## config.mk

```make
export PLATFORM = asap7
export DESIGN_NAME = pcie_rr_lock_arbiter_flat
export DESIGN_NICKNAME = d
export VERILOG_FILES = /design/src/rtl/pcie_rr_lock_arbiter_pkg.sv /design/src/rtl/pcie_rr_lock_arbiter_if.sv /design/src/rtl/pcie_rr_lock_arbiter_pick.sv /design/src/rtl/pcie_rr_lock_arbiter.sv /design/src/flat_wrapper.sv
export SDC_FILE = /design/constraint.sdc
export NUM_CORES = 1
export LEC_CHECK = 0
export BUFFER_PORTS_ARGS = -buffer_cell BUFx2_ASAP7_75t_R
export CAP_MARGIN = 20
export CORE_UTILIZATION = 57
export CORNER = TC
export CTS_CLUSTER_DIAMETER = 40
export DETAILED_ROUTE_END_ITERATION = 16
export PLACE_DENSITY = 0.9
export SYNTH_ARGS = -nofsm -noshare
export SYNTH_HDL_FRONTEND = slang
export SYNTH_SLANG_ARGS = --single-unit
```

## constraint.sdc

```tcl
# times in ps, capacitances in fF
create_clock -name clk -period 730 [get_ports clk]
set_clock_uncertainty 10 [all_clocks]
set_input_delay 146 -clock clk [delete_from_list [all_inputs] [get_ports clk]]
set_output_delay 146 -clock clk [all_outputs]
set_load 5 [all_outputs]
```

## src/rtl/pcie_rr_lock_arbiter_pkg.sv

```systemverilog
// Shared types and sizing helpers for the PCIe TX round-robin lock arbiter.
package pcie_arb_pkg;

   typedef enum logic {
      IDLE = 1'b0,
      LOCK = 1'b1
   } arb_state_t;

   localparam int DEF_TIMEOUT_W = 8;
   localparam int DEF_WEIGHT_W  = 4;

   function automatic int idx_width(input int n);
      return (n <= 2) ? 1 : $clog2(n);
   endfunction

endpackage

```

## src/rtl/pcie_rr_lock_arbiter_if.sv

```systemverilog
// Request/grant bundle between packet sources and the arbiter.
// The weight field exists only when ARB_WEIGHT_EN is defined.
interface pcie_rr_lock_arbiter_if
   import pcie_arb_pkg::*;
#(
   parameter int NUM_REQ  = 8,
   parameter int WEIGHT_W = DEF_WEIGHT_W
);
   localparam int IDX_W = idx_width(NUM_REQ);

   logic [NUM_REQ-1:0] req;
   logic [NUM_REQ-1:0] req_last;
   logic               gnt_ready;
   logic [NUM_REQ-1:0] gnt;
   logic [IDX_W-1:0]   gnt_idx;
   logic               gnt_valid;
   logic               busy;
   logic               timeout_err;

   if (NUM_REQ < 2 || NUM_REQ > 32 || WEIGHT_W < 1) begin : g_cfg_check
      $error("pcie_rr_lock_arbiter_if: unsupported NUM_REQ/WEIGHT_W");
   end

`ifdef ARB_WEIGHT_EN
   logic [NUM_REQ*WEIGHT_W-1:0] weight;

   modport master (
      output req, req_last, gnt_ready, weight,
      input  gnt, gnt_idx, gnt_valid, busy, timeout_err
   );

   modport slave (
      input  req, req_last, gnt_ready, weight,
      output gnt, gnt_idx, gnt_valid, busy, timeout_err
   );
`else
   modport master (
      output req, req_last, gnt_ready,
      input  gnt, gnt_idx, gnt_valid, busy, timeout_err
   );

   modport slave (
      input  req, req_last, gnt_ready,
      output gnt, gnt_idx, gnt_valid, busy, timeout_err
   );
`endif

endinterface

```

## src/rtl/pcie_rr_lock_arbiter_pick.sv

```systemverilog
// Combinational round-robin picker: first set bit of req strictly above
// pointer, wrapping around to the lowest index.
module rr_pick_onehot
   import pcie_arb_pkg::*;
#(
   parameter int NUM_REQ = 8,
   parameter int IDX_W   = idx_width(NUM_REQ)
)(
   input  logic [NUM_REQ-1:0] req,
   input  logic [IDX_W-1:0]   pointer,
   output logic [NUM_REQ-1:0] pick,
   output logic [IDX_W-1:0]   pick_idx,
   output logic               any
);

   logic [NUM_REQ-1:0]   above_mask;
   logic [2*NUM_REQ-1:0] dbl;
   logic [2*NUM_REQ-1:0] iso;

   always_comb begin
      above_mask = '0;
      for (int i = 0; i < NUM_REQ; i++) begin
         above_mask[i] = (i > int'(pointer));
      end
   end

   // Low half holds only bits above the pointer; the unmasked upper copy
   // supplies the wrapped-around choice when nothing is set above it.
   assign dbl  = {req, req & above_mask};
   assign iso  = dbl & (-dbl);
   assign pick = iso[NUM_REQ-1:0] | iso[2*NUM_REQ-1:NUM_REQ];
   assign any  = |req;

   always_comb begin
      pick_idx = '0;
      for (int i = 0; i < NUM_REQ; i++) begin
         if (pick[i]) pick_idx = IDX_W'(i);
      end
   end

endmodule

```

## src/rtl/pcie_rr_lock_arbiter.sv

```systemverilog
// Registered round-robin arbiter with per-packet grant lock, same-edge
// handover and lock watchdog. Optional weighting under ARB_WEIGHT_EN.
module pcie_rr_lock_arbiter
   import pcie_arb_pkg::*;
#(
   parameter int NUM_REQ   = 8,
   parameter int TIMEOUT_W = DEF_TIMEOUT_W,
   parameter int WEIGHT_W  = DEF_WEIGHT_W
)(
   input  logic                   clk,
   input  logic                   rst,
   pcie_rr_lock_arbiter_if.slave  arb
);

   localparam int IDX_W = idx_width(NUM_REQ);

   if (NUM_REQ < 2 || NUM_REQ > 32 || TIMEOUT_W < 1 || WEIGHT_W < 1) begin : g_cfg_check
      $error("pcie_rr_lock_arbiter: unsupported parameters");
   end

   arb_state_t          state;
   logic [NUM_REQ-1:0]  gnt;
   logic [IDX_W-1:0]    gnt_idx;
   logic [IDX_W-1:0]    pointer;
   logic [TIMEOUT_W-1:0] wd_cnt;
   logic                timeout_err;

   logic                gnt_valid;
   logic                accept;
   logic                release_pkt;
   logic                wd_expire;
   logic                hold_grant;
   logic                rotate;

   logic [NUM_REQ-1:0]  pick_req;
   logic [IDX_W-1:0]    pick_ptr;
   logic [NUM_REQ-1:0]  pick;
   logic [IDX_W-1:0]    pick_idx;
   logic                pick_any;

   assign gnt_valid   = |(gnt & arb.req);
   assign accept      = gnt_valid & arb.gnt_ready;
   assign release_pkt = accept & (|(gnt & arb.req_last));
   // Forced release on the edge at which the counter already holds all-ones.
   assign wd_expire   = (state == LOCK) & ~accept & (&wd_cnt);
   assign rotate      = (release_pkt & ~hold_grant) | wd_expire;

   // While locked the current owner is masked out, so a handover only goes
   // to another source; a lone requester re-enters through IDLE.
   assign pick_req = (state == LOCK) ? (arb.req & ~gnt) : arb.req;
   assign pick_ptr = (state == LOCK) ? gnt_idx : pointer;

   rr_pick_onehot #(
      .NUM_REQ (NUM_REQ),
      .IDX_W   (IDX_W)
   ) u_pick (
      .req      (pick_req),
      .pointer  (pick_ptr),
      .pick     (pick),
      .pick_idx (pick_idx),
      .any      (pick_any)
   );

`ifdef ARB_WEIGHT_EN
   logic [WEIGHT_W-1:0] pkt_cnt;
   logic [WEIGHT_W-1:0] cur_weight;
   logic [WEIGHT_W-1:0] eff_weight;

   always_comb begin
      cur_weight = '0;
      for (int i = 0; i < NUM_REQ; i++) begin
         if (gnt[i]) cur_weight = arb.weight[i*WEIGHT_W +: WEIGHT_W];
      end
   end

   assign eff_weight = (cur_weight == '0) ? WEIGHT_W'(1) : cur_weight;
   // release_pkt implies the owner's request is still asserted.
   assign hold_grant = release_pkt &
                       (((WEIGHT_W+1)'(pkt_cnt) + (WEIGHT_W+1)'(1)) < (WEIGHT_W+1)'(eff_weight));

   always_ff @(posedge clk or posedge rst) begin
      if (rst) begin
         pkt_cnt <= '0;
      end else if (state != LOCK || rotate) begin
         pkt_cnt <= '0;
      end else if (hold_grant) begin
         pkt_cnt <= pkt_cnt + WEIGHT_W'(1);
      end
   end
`else
   assign hold_grant = 1'b0;
`endif

   always_ff @(posedge clk or posedge rst) begin
      if (rst) begin
         state       <= IDLE;
         gnt         <= '0;
         gnt_idx     <= '0;
         pointer     <= IDX_W'(NUM_REQ-1);
         wd_cnt      <= '0;
         timeout_err <= 1'b0;
      end else begin
         timeout_err <= wd_expire;
         case (state)
            IDLE: begin
               wd_cnt <= '0;
               if (pick_any) begin
                  state   <= LOCK;
                  gnt     <= pick;
                  gnt_idx <= pick_idx;
               end
            end
            LOCK: begin
               if (rotate) begin
                  pointer <= gnt_idx;
                  wd_cnt  <= '0;
                  if (pick_any) begin
                     gnt     <= pick;
                     gnt_idx <= pick_idx;
                  end else begin
                     state <= IDLE;
                     gnt   <= '0;
                  end
               end else if (accept) begin
                  wd_cnt <= '0;
               end else begin
                  wd_cnt <= wd_cnt + TIMEOUT_W'(1);
               end
            end
            default: state <= IDLE;
         endcase
      end
   end

   assign arb.gnt         = gnt;
   assign arb.gnt_idx     = gnt_idx;
   assign arb.gnt_valid   = gnt_valid;
   assign arb.busy        = (state == LOCK);
   assign arb.timeout_err = timeout_err;

endmodule

```

## src/flat_wrapper.sv

```systemverilog
// flat-port wrapper written by rule: the top's interface ports become plain ports
module pcie_rr_lock_arbiter_flat import pcie_arb_pkg::*;
#(
   parameter int NUM_REQ   = 8,
   parameter int TIMEOUT_W = DEF_TIMEOUT_W,
   parameter int WEIGHT_W  = DEF_WEIGHT_W
)
  (clk, rst, arb_req, arb_req_last, arb_gnt_ready, arb_gnt, arb_gnt_idx, arb_gnt_valid, arb_busy, arb_timeout_err);
  pcie_rr_lock_arbiter_if #(.NUM_REQ(NUM_REQ), .WEIGHT_W(WEIGHT_W)) arb_i ();
  input  logic clk;
  input  logic rst;
  input wire logic [$bits(arb_i.req)-1:0] arb_req;
  input wire logic [$bits(arb_i.req_last)-1:0] arb_req_last;
  input wire logic [$bits(arb_i.gnt_ready)-1:0] arb_gnt_ready;
  output wire logic [$bits(arb_i.gnt)-1:0] arb_gnt;
  output wire logic [$bits(arb_i.gnt_idx)-1:0] arb_gnt_idx;
  output wire logic [$bits(arb_i.gnt_valid)-1:0] arb_gnt_valid;
  output wire logic [$bits(arb_i.busy)-1:0] arb_busy;
  output wire logic [$bits(arb_i.timeout_err)-1:0] arb_timeout_err;
  assign arb_i.req = arb_req;
  assign arb_i.req_last = arb_req_last;
  assign arb_i.gnt_ready = arb_gnt_ready;
  assign arb_gnt = arb_i.gnt;
  assign arb_gnt_idx = arb_i.gnt_idx;
  assign arb_gnt_valid = arb_i.gnt_valid;
  assign arb_busy = arb_i.busy;
  assign arb_timeout_err = arb_i.timeout_err;
  pcie_rr_lock_arbiter #(.NUM_REQ(NUM_REQ), .TIMEOUT_W(TIMEOUT_W), .WEIGHT_W(WEIGHT_W)) u_core (.clk(clk), .rst(rst), .arb(arb_i));
endmodule
```

==> impl_metrics.yaml, run 1 <==
layout:
  n_fill_cell: 252
  multi_input_area_um2: 15.08
  synthToLayoutAreaGrowth_pct: 15.82
  drive_gt1_share_pct: 29.32
  nets: 269
  diodes: 0
  regArea_um2: 9.098
run:
  maxCapViolations: 0
floorplan:
  num_io_pins: 33
  fp.dieW_um: 8.764
  dieArea_um2: 76.81
  core-area_um2: 43.39
  std_cell_rows: 24
  initial_core_util_pct: 60.12
  die_height_um: 8.764
setup_path:
  cp.arrival_ps: 334
  crit_type: "flop to output port"
  crit_path_start_kind: "flop"
  end_kind: "output port"
  path_delay_family: "flip-flops"
  path_cells: "INVx1 > BUFx2"
  reg2reg_slack_ps: 256
  r2r_start: "u_core.arb.busy"
  max_stage_delay_ps: 144
  cp_num_buf_inv: 2
  r2r-end: "u_core.arb.gnt[2]"
  reg2reg_depth: 5
  critPathSlowestCell: "DFFASRHQNx1"
  crit_path_max_fanout: 23
  cp.depth: 2
  critPathRequiredTime_ps: 574
min_path:
  hold_path_depth: 2
  min_to: "u_core.wd_cnt[6]"
  hold_path_class: "flop to flop"
  min-delay-start: "u_core.wd_cnt[6]"
clocking:
  clock_sinks: 24
  cts_setup_buffers: 0
  cts_tree: "built"
  clock_latency_ps: 51
  root_buffer: "BUFx2"
  cts_hold_buf: 0
  cts_max_level: 1
  cts_buffers: 3
  ctsResizeCount: 0
  cts.path.max_buffers: 2
  clk_pin_slew_ps: 44
global_route:
  top_usage_layer: "M2"
  grt_pass1_wl_um: 838
  grt_use_total_pct: 8.474
  overflow: 0
  m2_usage_pct: 20.22
  grt_use_m4_pct: 1.769
  use_m3_pct: 16.46
  grt_max_degree: 25
  grt_pass1_vias: 1814
synth:
  yosysUniqueCellTypes: 31
  synthAdderAreaFrac_pct: 0
  synth-compound-area-share_pct: 31.02
  synth_comb_area_leader: "compound AO/OA/AOI/OAI gates"
  yosys.cell_count.top_type: "DFFASRHQNx1"
  netlist_top_cells_area: "DFFASRHQNx1 (35%), OA21x2 (7.8%), AOI22x1 (6.7%)"
  yosysSeqAreaShare_pct: 34.88
  synth-main-ff-cell: "DFFASRHQNx1"
  avgSynthCellArea_um2: 0.1317
  synth-seq-cells: 24
  synthArstFlopShare_pct: 100.0
  yosysTopAreaCellShare_pct: 34.88
  synth_cells: 198
  synth_xor_area_share_pct: 1.230
  synthTopCellsByCount: "DFFASRHQNx1 (24), INVx1 (20), OA21x2 (20)"
  synth_top_cell_by_area: "DFFASRHQNx1"
  synth_area_um2: 26.08
  yosys_warnings: 1
  synth-simple-area-share_pct: 25.54
sta:
  fin_ws_ps: 240.0
  max_slew_margin_pct: 41.38
  finalSetupTns_ps: 0
  fin_crit_sh_pct: 67.12
  fin_crit_ps: 490.0
  setup_violations: 0
  hold_viol: 0
  grt_setup_unrepaired: "no"
  worstMarginPinSlew_ps: 187.6
  fmax_ghz: 2.041
  final_max_slew_viol_count: 0
detailed_routing:
  drc_errors: 0
  drt_pass1_iterations: 3
  vias: 2073
  wire_per_inst_um: 1.727
  via_per_inst: 6.980
  routed_wl_um: 513
  drtAntennaViolNets: 0
  drtIter0Drc: 2
placed_design:
  place.gp.congestion: 0.5183
  dpl.hpwl_um: 430.3
  post-place-ws_ps: 267.4
  port_buffers: 32
run_status:
  status: "completed"
power:
  p_per_area_nw_per_um2: 8179
  leakagePower_uw: 0.01983
  vdd_drop_max_v: 0.001751
-- worst register-to-register path, stage delays in order (launching register included) --
cell and delay (ps):
DFFASRHQNx1 144, INVx1 87, OA211x2 82, OR3x1 79, NAND2x1 30, OA21x2 25
-- cells in the final DEF, fill, tap and decap left out --
cell type,n
BUFx2,35
DFFASRHQNx1,24
TIEHIx1,24
INVx1,20
OA21x2,20
NAND2x1,18
AO21x1,13
AOI22x1,12
NOR2x1,11
OAI21x1,10
AND2x2,9
AND3x1,9
OR3x1,8
OR4x1,6
AOI21x1,6
AND4x1,5
OR2x2,2
OA211x2,2
AO32x1,2
XOR2x2,2
AO22x1,1
NAND3x1,1
NOR3x1,1
AO221x1,1
AO31x2,1
OAI22x1,1
AOI211x1,1
OR5x1,1
AND5x1,1
INVx3,1
BUFx3,1
-- state kept, by name (all words and copies together), names as in the netlist --
register                flops
u_core.wd_cnt               8
u_core.arb.gnt_idx          3
u_core.arb.gnt              8
u_core.pointer              3
u_core.arb.busy             1
u_core.arb.timeout_err      1
-- logic make-up (layout without fill, tap and decap cells) --
kind of cell,Yosys count,in the layout
other,1,24
DFF,24,24
and+or+nand+nor,72,72
AOI/OAI and AO/OA,70,70
buffers and inverters,29,57
xor gates and xnor gates,2,2
-- cell type report --
type | instances | share of cell area [%]
clock inverter | 1 | 0.2413
sequential | 24 | 30.12
inverter | 20 | 2.896
tie | 24 | 3.475
tap | 48 | 4.633
clock buffer | 3 | 0.7239
multi-input combinational | 144 | 49.90
timing repair buffer | 33 | 8.012
-- metal layers --
| metal | vias up | wire length, um |
|---|---|---|
| M1 | 782 | - |
| M2 | 1081 | 179 |
| M3 | 177 | 248 |
| M4 | 33 | 58 |
| M5 | 0 | 27 |
| M6 | 0 | 0 |
| M7 | - | 0 |
-- how the worst max path moves through the flow --
stage,start,end
finish,u_core.arb.busy,arb_busy
global route,u_core.arb.busy,arb_busy
CTS,u_core.arb.busy,arb_busy
detailed placement,arb_req[0],u_core.arb.gnt[1]
global placement,arb_req[0],u_core.arb.gnt[2]
floorplan,arb_req[0],u_core.arb.gnt[4]
-- stage by stage --
stage                     power, uW  util (%)  std cells  instance area (um2)  hold WS [ps]
after floorplan               211.8         -        221                27.09         56.72
after global placement        229.2     68.95        293                29.92         59.74
after detailed placement      230.5     68.95        293                29.92         60.53
after CTS                     247.0     69.62        297                30.21         58.35
after global routing          256.7     69.62        297                30.21         61.93
final                         247.1     69.62        297                30.21         58.91
-- report_power, final --
part	internal [uW]	switching (uW)	leakage, uW	total (uW)
clock network	4.86	12.1	0.000281	16.9
logic	67.5	89.9	0.0155	157
registers	52.5	20.1	0.00401	72.7
Power figures use the tool's default switching activity.
==> inputs of run 2 (changes only) <==
ABC_AREA = 1   (was unset)
CORE_UTILIZATION = 52   (was 57)
PLACE_DENSITY = 0.86   (was 0.9)
clock period = 400 ps   (was 730 ps; I/O delays follow)
==> impl_metrics.yaml, run 2 <==
setup_path:
  r2r-end: "u_core.arb.gnt[1]"
  path_delay_family: "simple AND/OR/NAND/NOR gates"
  crit_type: "flop to flop"
  path_cells: "BUFx6f > OAI21x1 > NAND2x2 > NOR2x1 > AND2x4 > NAND2x2 > AND2x4 > AOI21x1 > BUFx6f > NOR2x1 > AOI21x1"
  r2r_start: "u_core.arb.busy"
  reg2reg_depth: 11
  reg2reg_slack_ps: 32
  crit_path_start_kind: "flop"
  end_kind: "flop"
  cp_num_buf_inv: 2
  cp.arrival_ps: 390
  critPathRequiredTime_ps: 422
  crit_path_max_fanout: 16
  critPathSlowestCell: "DFFASRHQNx1"
  max_stage_delay_ps: 68
clocking:
  cts_tree: "built"
  cts.path.max_buffers: 2
  cts_max_level: 1
  cts_setup_buffers: 0
  clk_pin_slew_ps: 44
  root_buffer: "BUFx2"
  clock_latency_ps: 51
  clock_sinks: 24
  ctsResizeCount: 0
  cts_hold_buf: 0
  cts_buffers: 3
run_status:
  status: "completed"
power:
  p_per_area_nw_per_um2: 14640
  leakagePower_uw: 0.02373
  vdd_drop_max_v: 0.003166
synth:
  yosysUniqueCellTypes: 28
  synth-simple-area-share_pct: 34.47
  synth_xor_area_share_pct: 0
  yosys.cell_count.top_type: "NAND2x1"
  synth_top_cell_by_area: "DFFASRHQNx1"
  avgSynthCellArea_um2: 0.1260
  netlist_top_cells_area: "DFFASRHQNx1 (31%), NAND2x1 (9.7%), NOR2x1 (8.3%)"
  synthArstFlopShare_pct: 100.0
  synth_cells: 235
  synth_area_um2: 29.61
  yosysTopAreaCellShare_pct: 30.72
  synth-compound-area-share_pct: 24.08
  yosys_warnings: 1
  synth_comb_area_leader: "simple AND/OR/NAND/NOR gates"
  synthTopCellsByCount: "NAND2x1 (33), INVx1 (30), NOR2x1 (28)"
  synth-seq-cells: 24
  yosysSeqAreaShare_pct: 30.72
  synthAdderAreaFrac_pct: 0
  synth-main-ff-cell: "DFFASRHQNx1"
detailed_routing:
  drt_pass1_iterations: 3
  via_per_inst: 5.919
  drtAntennaViolNets: 0
  drtIter0Drc: 35
  wire_per_inst_um: 1.439
  routed_wl_um: 498
  vias: 2048
  drc_errors: 0
sta:
  setup_violations: 0
  fin_crit_ps: 368.2
  fin_crit_sh_pct: 92.05
  grt_setup_unrepaired: "no"
  worstMarginPinSlew_ps: 207.2
  finalSetupTns_ps: 0
  max_slew_margin_pct: 35.25
  final_max_slew_viol_count: 0
  fmax_ghz: 2.716
  hold_viol: 0
run:
  maxCapViolations: 0
floorplan:
  initial_core_util_pct: 54.12
  std_cell_rows: 27
  core-area_um2: 54.72
  num_io_pins: 33
  fp.dieW_um: 9.546
  dieArea_um2: 91.13
  die_height_um: 9.546
placed_design:
  placed_area_um2: 33.88
  dpl.hpwl_um: 428.8
  port_buffers: 32
  place.gp.congestion: 0.5492
layout:
  drive_gt1_share_pct: 28.77
  fin_area_um2: 34.18
  diodes: 0
  final_cell_mix: "BUFx2 (35), NAND2x1 (33), INVx1 (30), NOR2x1 (28)"
  top_regs: "u_core.arb.gnt: 8 flops, u_core.wd_cnt: 8 flops"
  final_common_cell: "BUFx2"
  synthToLayoutAreaGrowth_pct: 15.41
  nets: 312
global_route:
  grt_pass1_wl_um: 864
  grt_pass1_vias: 2004
  grt_max_degree: 25
  grt_use_total_pct: 7.374
  overflow: 0
min_path:
  hold_path_class: "primary input to flop"
  min-delay-start: "arb_req[0]"
  min_to: "u_core.arb.gnt[0]"
  hold_path_depth: 4
==> run 2: changes by cell type after synthesis, sizes merged, moves of 8 or more <==
cell   change
NOR2      +21
NAND2     +25
OA21      -10
OR3        -8
OAI21     +11
INV       +22
AOI22      -8
AOI21     +12
==> run 2: worst max path at each step <==
stage                      startpoint                 to  cells past startpoint
floorplan           u_core.arb.gnt[1]  u_core.arb.gnt[3]                     12
global placement      u_core.arb.busy  u_core.arb.gnt[4]                     11
detailed placement         arb_req[3]  u_core.arb.gnt[1]                     12
CTS                   u_core.arb.busy  u_core.arb.gnt[1]                     11
global route          u_core.arb.busy  u_core.arb.gnt[1]                     11
finish                u_core.arb.busy  u_core.arb.gnt[1]                     11
==> run 2: area by class of cell <==
class	count	area [um2]
tie cells	24	1.050
multi-input cells	164	17.34
fillers	322	20.54
repair buffers	34	2.624
flip-flops and latches	24	9.098
clock inverters	1	0.07290
clock buffers	3	0.2187
well taps	54	1.575
inverters	42	2.202
==> run 2: power breakdown <==
group / switching (uW) / leakage (uW) / total (uW) / internal (uW)
Clock: 22.8 / 0.000281 / 31.7 / 8.89
Combinational: 226 / 0.0195 / 346 / 120
Sequential: 27.2 / 0.00392 / 123 / 95.3
==> run 2: cell families (layout without fill, tap and decap cells) <==
family	after synthesis	in the layout
buffers and inverters	46	80
AO/OA/AOI/OAI	63	63
flip-flops	24	24
AND/OR/NAND/NOR	101	101
other	1	24
==> run 2: metrics by stage <==
stage	util, %	power (uW)	hold slack, ps	setup slack [ps]	cells
floorplan	-	423.5	55.19	55.66	258
global placement	61.92	467.6	57.42	41.09	342
detailed placement	61.92	471.7	58.52	34.81	342
CTS	62.46	502.1	52.92	33.43	346
global route	62.46	521.3	53.71	20.08	346
finish	62.46	500.3	53.17	31.80	346
==> run 2: per-layer routing <==
metal | track usage (%) | vias up | share of wire, % | wire length (um)
M1 | - | 836 | - | -
M2 | 17.06 | 1117 | 40 | 198
M3 | 14.78 | 81 | 49 | 245
M4 | 1.791 | 14 | 8.2 | 41
M5 | 2.207 | 0 | 2.6 | 13
M6 | 0 | 0 | 0 | 0
M7 | 0 | - | 0 | 0
==> run 2: worst reg2reg max path: cells and delay by family (launching register included) <==
kind                   cells  stage delay (ps)
AOI/OAI and AO/OA          3               83
buffers and inverters      2               69
DFF                        1               68
and+or+nand+nor            6              120
==> inputs of run 3 (changes only) <==
MAX_ROUTING_LAYER = M5   (was unset)
==> impl_metrics.yaml, run 3 (same netlist as run 2, synthesis figures left out) <==
run_status:
  status: "completed"
detailed_routing:
  vias: 2024
  drc_errors: 0
  drt_pass1_iterations: 4
  drtAntennaViolNets: 0
  via_per_inst: 5.850
  routed_wl_um: 492
  drtIter0Drc: 56
  wire_per_inst_um: 1.422
sta:
  hold_viol: 0
  fin_crit_ps: 370.5
  fmax_ghz: 2.699
  finalSetupTns_ps: 0
  fin_ws_ps: 29.48
  worstMarginPinSlew_ps: 208.2
  max_slew_margin_pct: 34.94
  fin_crit_sh_pct: 92.63
  grt_setup_unrepaired: "no"
  setup_violations: 0
  final_max_slew_viol_count: 0
clocking:
  clk_pin_slew_ps: 42
  cts_tree: "built"
  cts_setup_buffers: 0
  clock_sinks: 24
  clock_latency_ps: 49
  root_buffer: "BUFx2"
  cts_max_level: 1
  cts_hold_buf: 0
  cts_buffers: 3
  cts.path.max_buffers: 2
  ctsResizeCount: 0
setup_path:
  end_kind: "flop"
  crit_path_max_fanout: 16
  cp.arrival_ps: 392
  critPathRequiredTime_ps: 421
  crit_type: "flop to flop"
  crit_path_start_kind: "flop"
placed_design:
  dpl.hpwl_um: 419.7
  place.gp.congestion: 0.5845
  post-place-ws_ps: 34.15
  port_buffers: 32
layout:
  drive_gt1_share_pct: 28.77
  nets: 312
  n_fill_cell: 319
  top_regs: "u_core.arb.gnt: 8 flops, u_core.wd_cnt: 8 flops"
  final_common_cell: "BUFx2"
  final_cell_mix: "BUFx2 (35), NAND2x1 (33), INVx1 (30), NOR2x1 (28)"
  diodes: 0
  synthToLayoutAreaGrowth_pct: 15.41
power:
  seq_power_share_pct: 24.5
  switching_share_pct: 55.08
  power_frac_clock_pct: 6.1
  leakagePower_uw: 0.02373
  combPwrFrac_pct: 69.3
  p_per_area_nw_per_um2: 14590
  p_sw_uw: 274.7
  vdd_drop_max_v: 0.003104
  internal-power_uw: 224.0
global_route:
  grt_pass1_vias: 2015
  grt_use_total_pct: 9.400
  overflow: 0
  grt_max_degree: 25
  grt_pass1_wl_um: 856
floorplan:
  die_height_um: 9.546
  initial_core_util_pct: 54.12
  num_io_pins: 33
  std_cell_rows: 27
  core-area_um2: 54.72
  fp.dieW_um: 9.546
  dieArea_um2: 91.13
run:
  maxCapViolations: 0
min_path:
  hold_path_class: "primary input to flop"
==> run 3: final timing paths <==
check,slack (ps),cells past startpoint,start,endpoint
setup / recovery,29,11,u_core.arb.busy,u_core.arb.gnt[4]
hold / removal,55,4,arb_req[0],u_core.arb.gnt[0]
setup reg to reg,29,11,u_core.arb.busy,u_core.arb.gnt[4]
hold reg to reg,56,1,u_core.arb.gnt[2],u_core.arb.gnt[2]
max in group asynchronous,234,2,rst,u_core.pointer[2]
min in group asynchronous,64,2,rst,u_core.arb.gnt_idx[1]
==> run 3: metal layers <==
metal | share of wire, % | global-route usage (%) | vias up | routed length, um
M2 | 40 | 16.53 | 1078 | 198
M3 | 47 | 15.07 | 94 | 233
M6 | 0 | - | 0 | 0
M7 | 0 | - | - | 0
M5 | 2.4 | 1.775 | 0 | 12
M1 | - | - | 836 | -
M4 | 9.8 | 1.516 | 16 | 48
==> run 3: power groups by stage <==
stage          sequential, uW  clock (uW)  combinational, uW
4_1_cts                   122        31.1                348
5_1_grt                   124        32.9                363
3_5_place_dp              125           0                347
6_report                  122        30.6                346
3_3_place_gp              124           0                343
2_1_floorplan             123           0                301
==> run 3: metrics by stage <==
step	utilization, %	area [um2]	power [uW]	std cells	hold slack (ps)
after detailed placement	61.92	33.88	471.5	342	58.23
after CTS	62.46	34.18	501.1	346	54.83
after floorplan	-	30.62	423.5	258	55.19
after global routing	62.46	34.18	519.4	346	55.32
final	62.46	34.18	498.7	346	55.46
after global placement	61.92	33.88	467.6	342	57.33
==> run 3: critical path: stages, from the launching register on <==
cell and delay, ps:
DFFASRHQNx1 68, BUFx6f 33, OAI21x1 36, NAND2x2 16, NOR2x1 23, AND2x4 28, NAND2x2 14, AND2x4 21
AOI21x1 30, BUFx6f 36, NOR2x1 16, AOI21x1 14
==> run 3: cell type report <==
type | instances | area [um2] | share of cell area [%]
repair buffers | 34 | 2.624 | 7.679
multi-input cells | 164 | 17.34 | 50.73
flip-flops and latches | 24 | 9.098 | 26.62
clock inverters | 1 | 0.07290 | 0.2133
well taps | 54 | 1.575 | 4.608
tie cells | 24 | 1.050 | 3.072
clock buffers | 3 | 0.2187 | 0.6399
inverters | 42 | 2.202 | 6.442
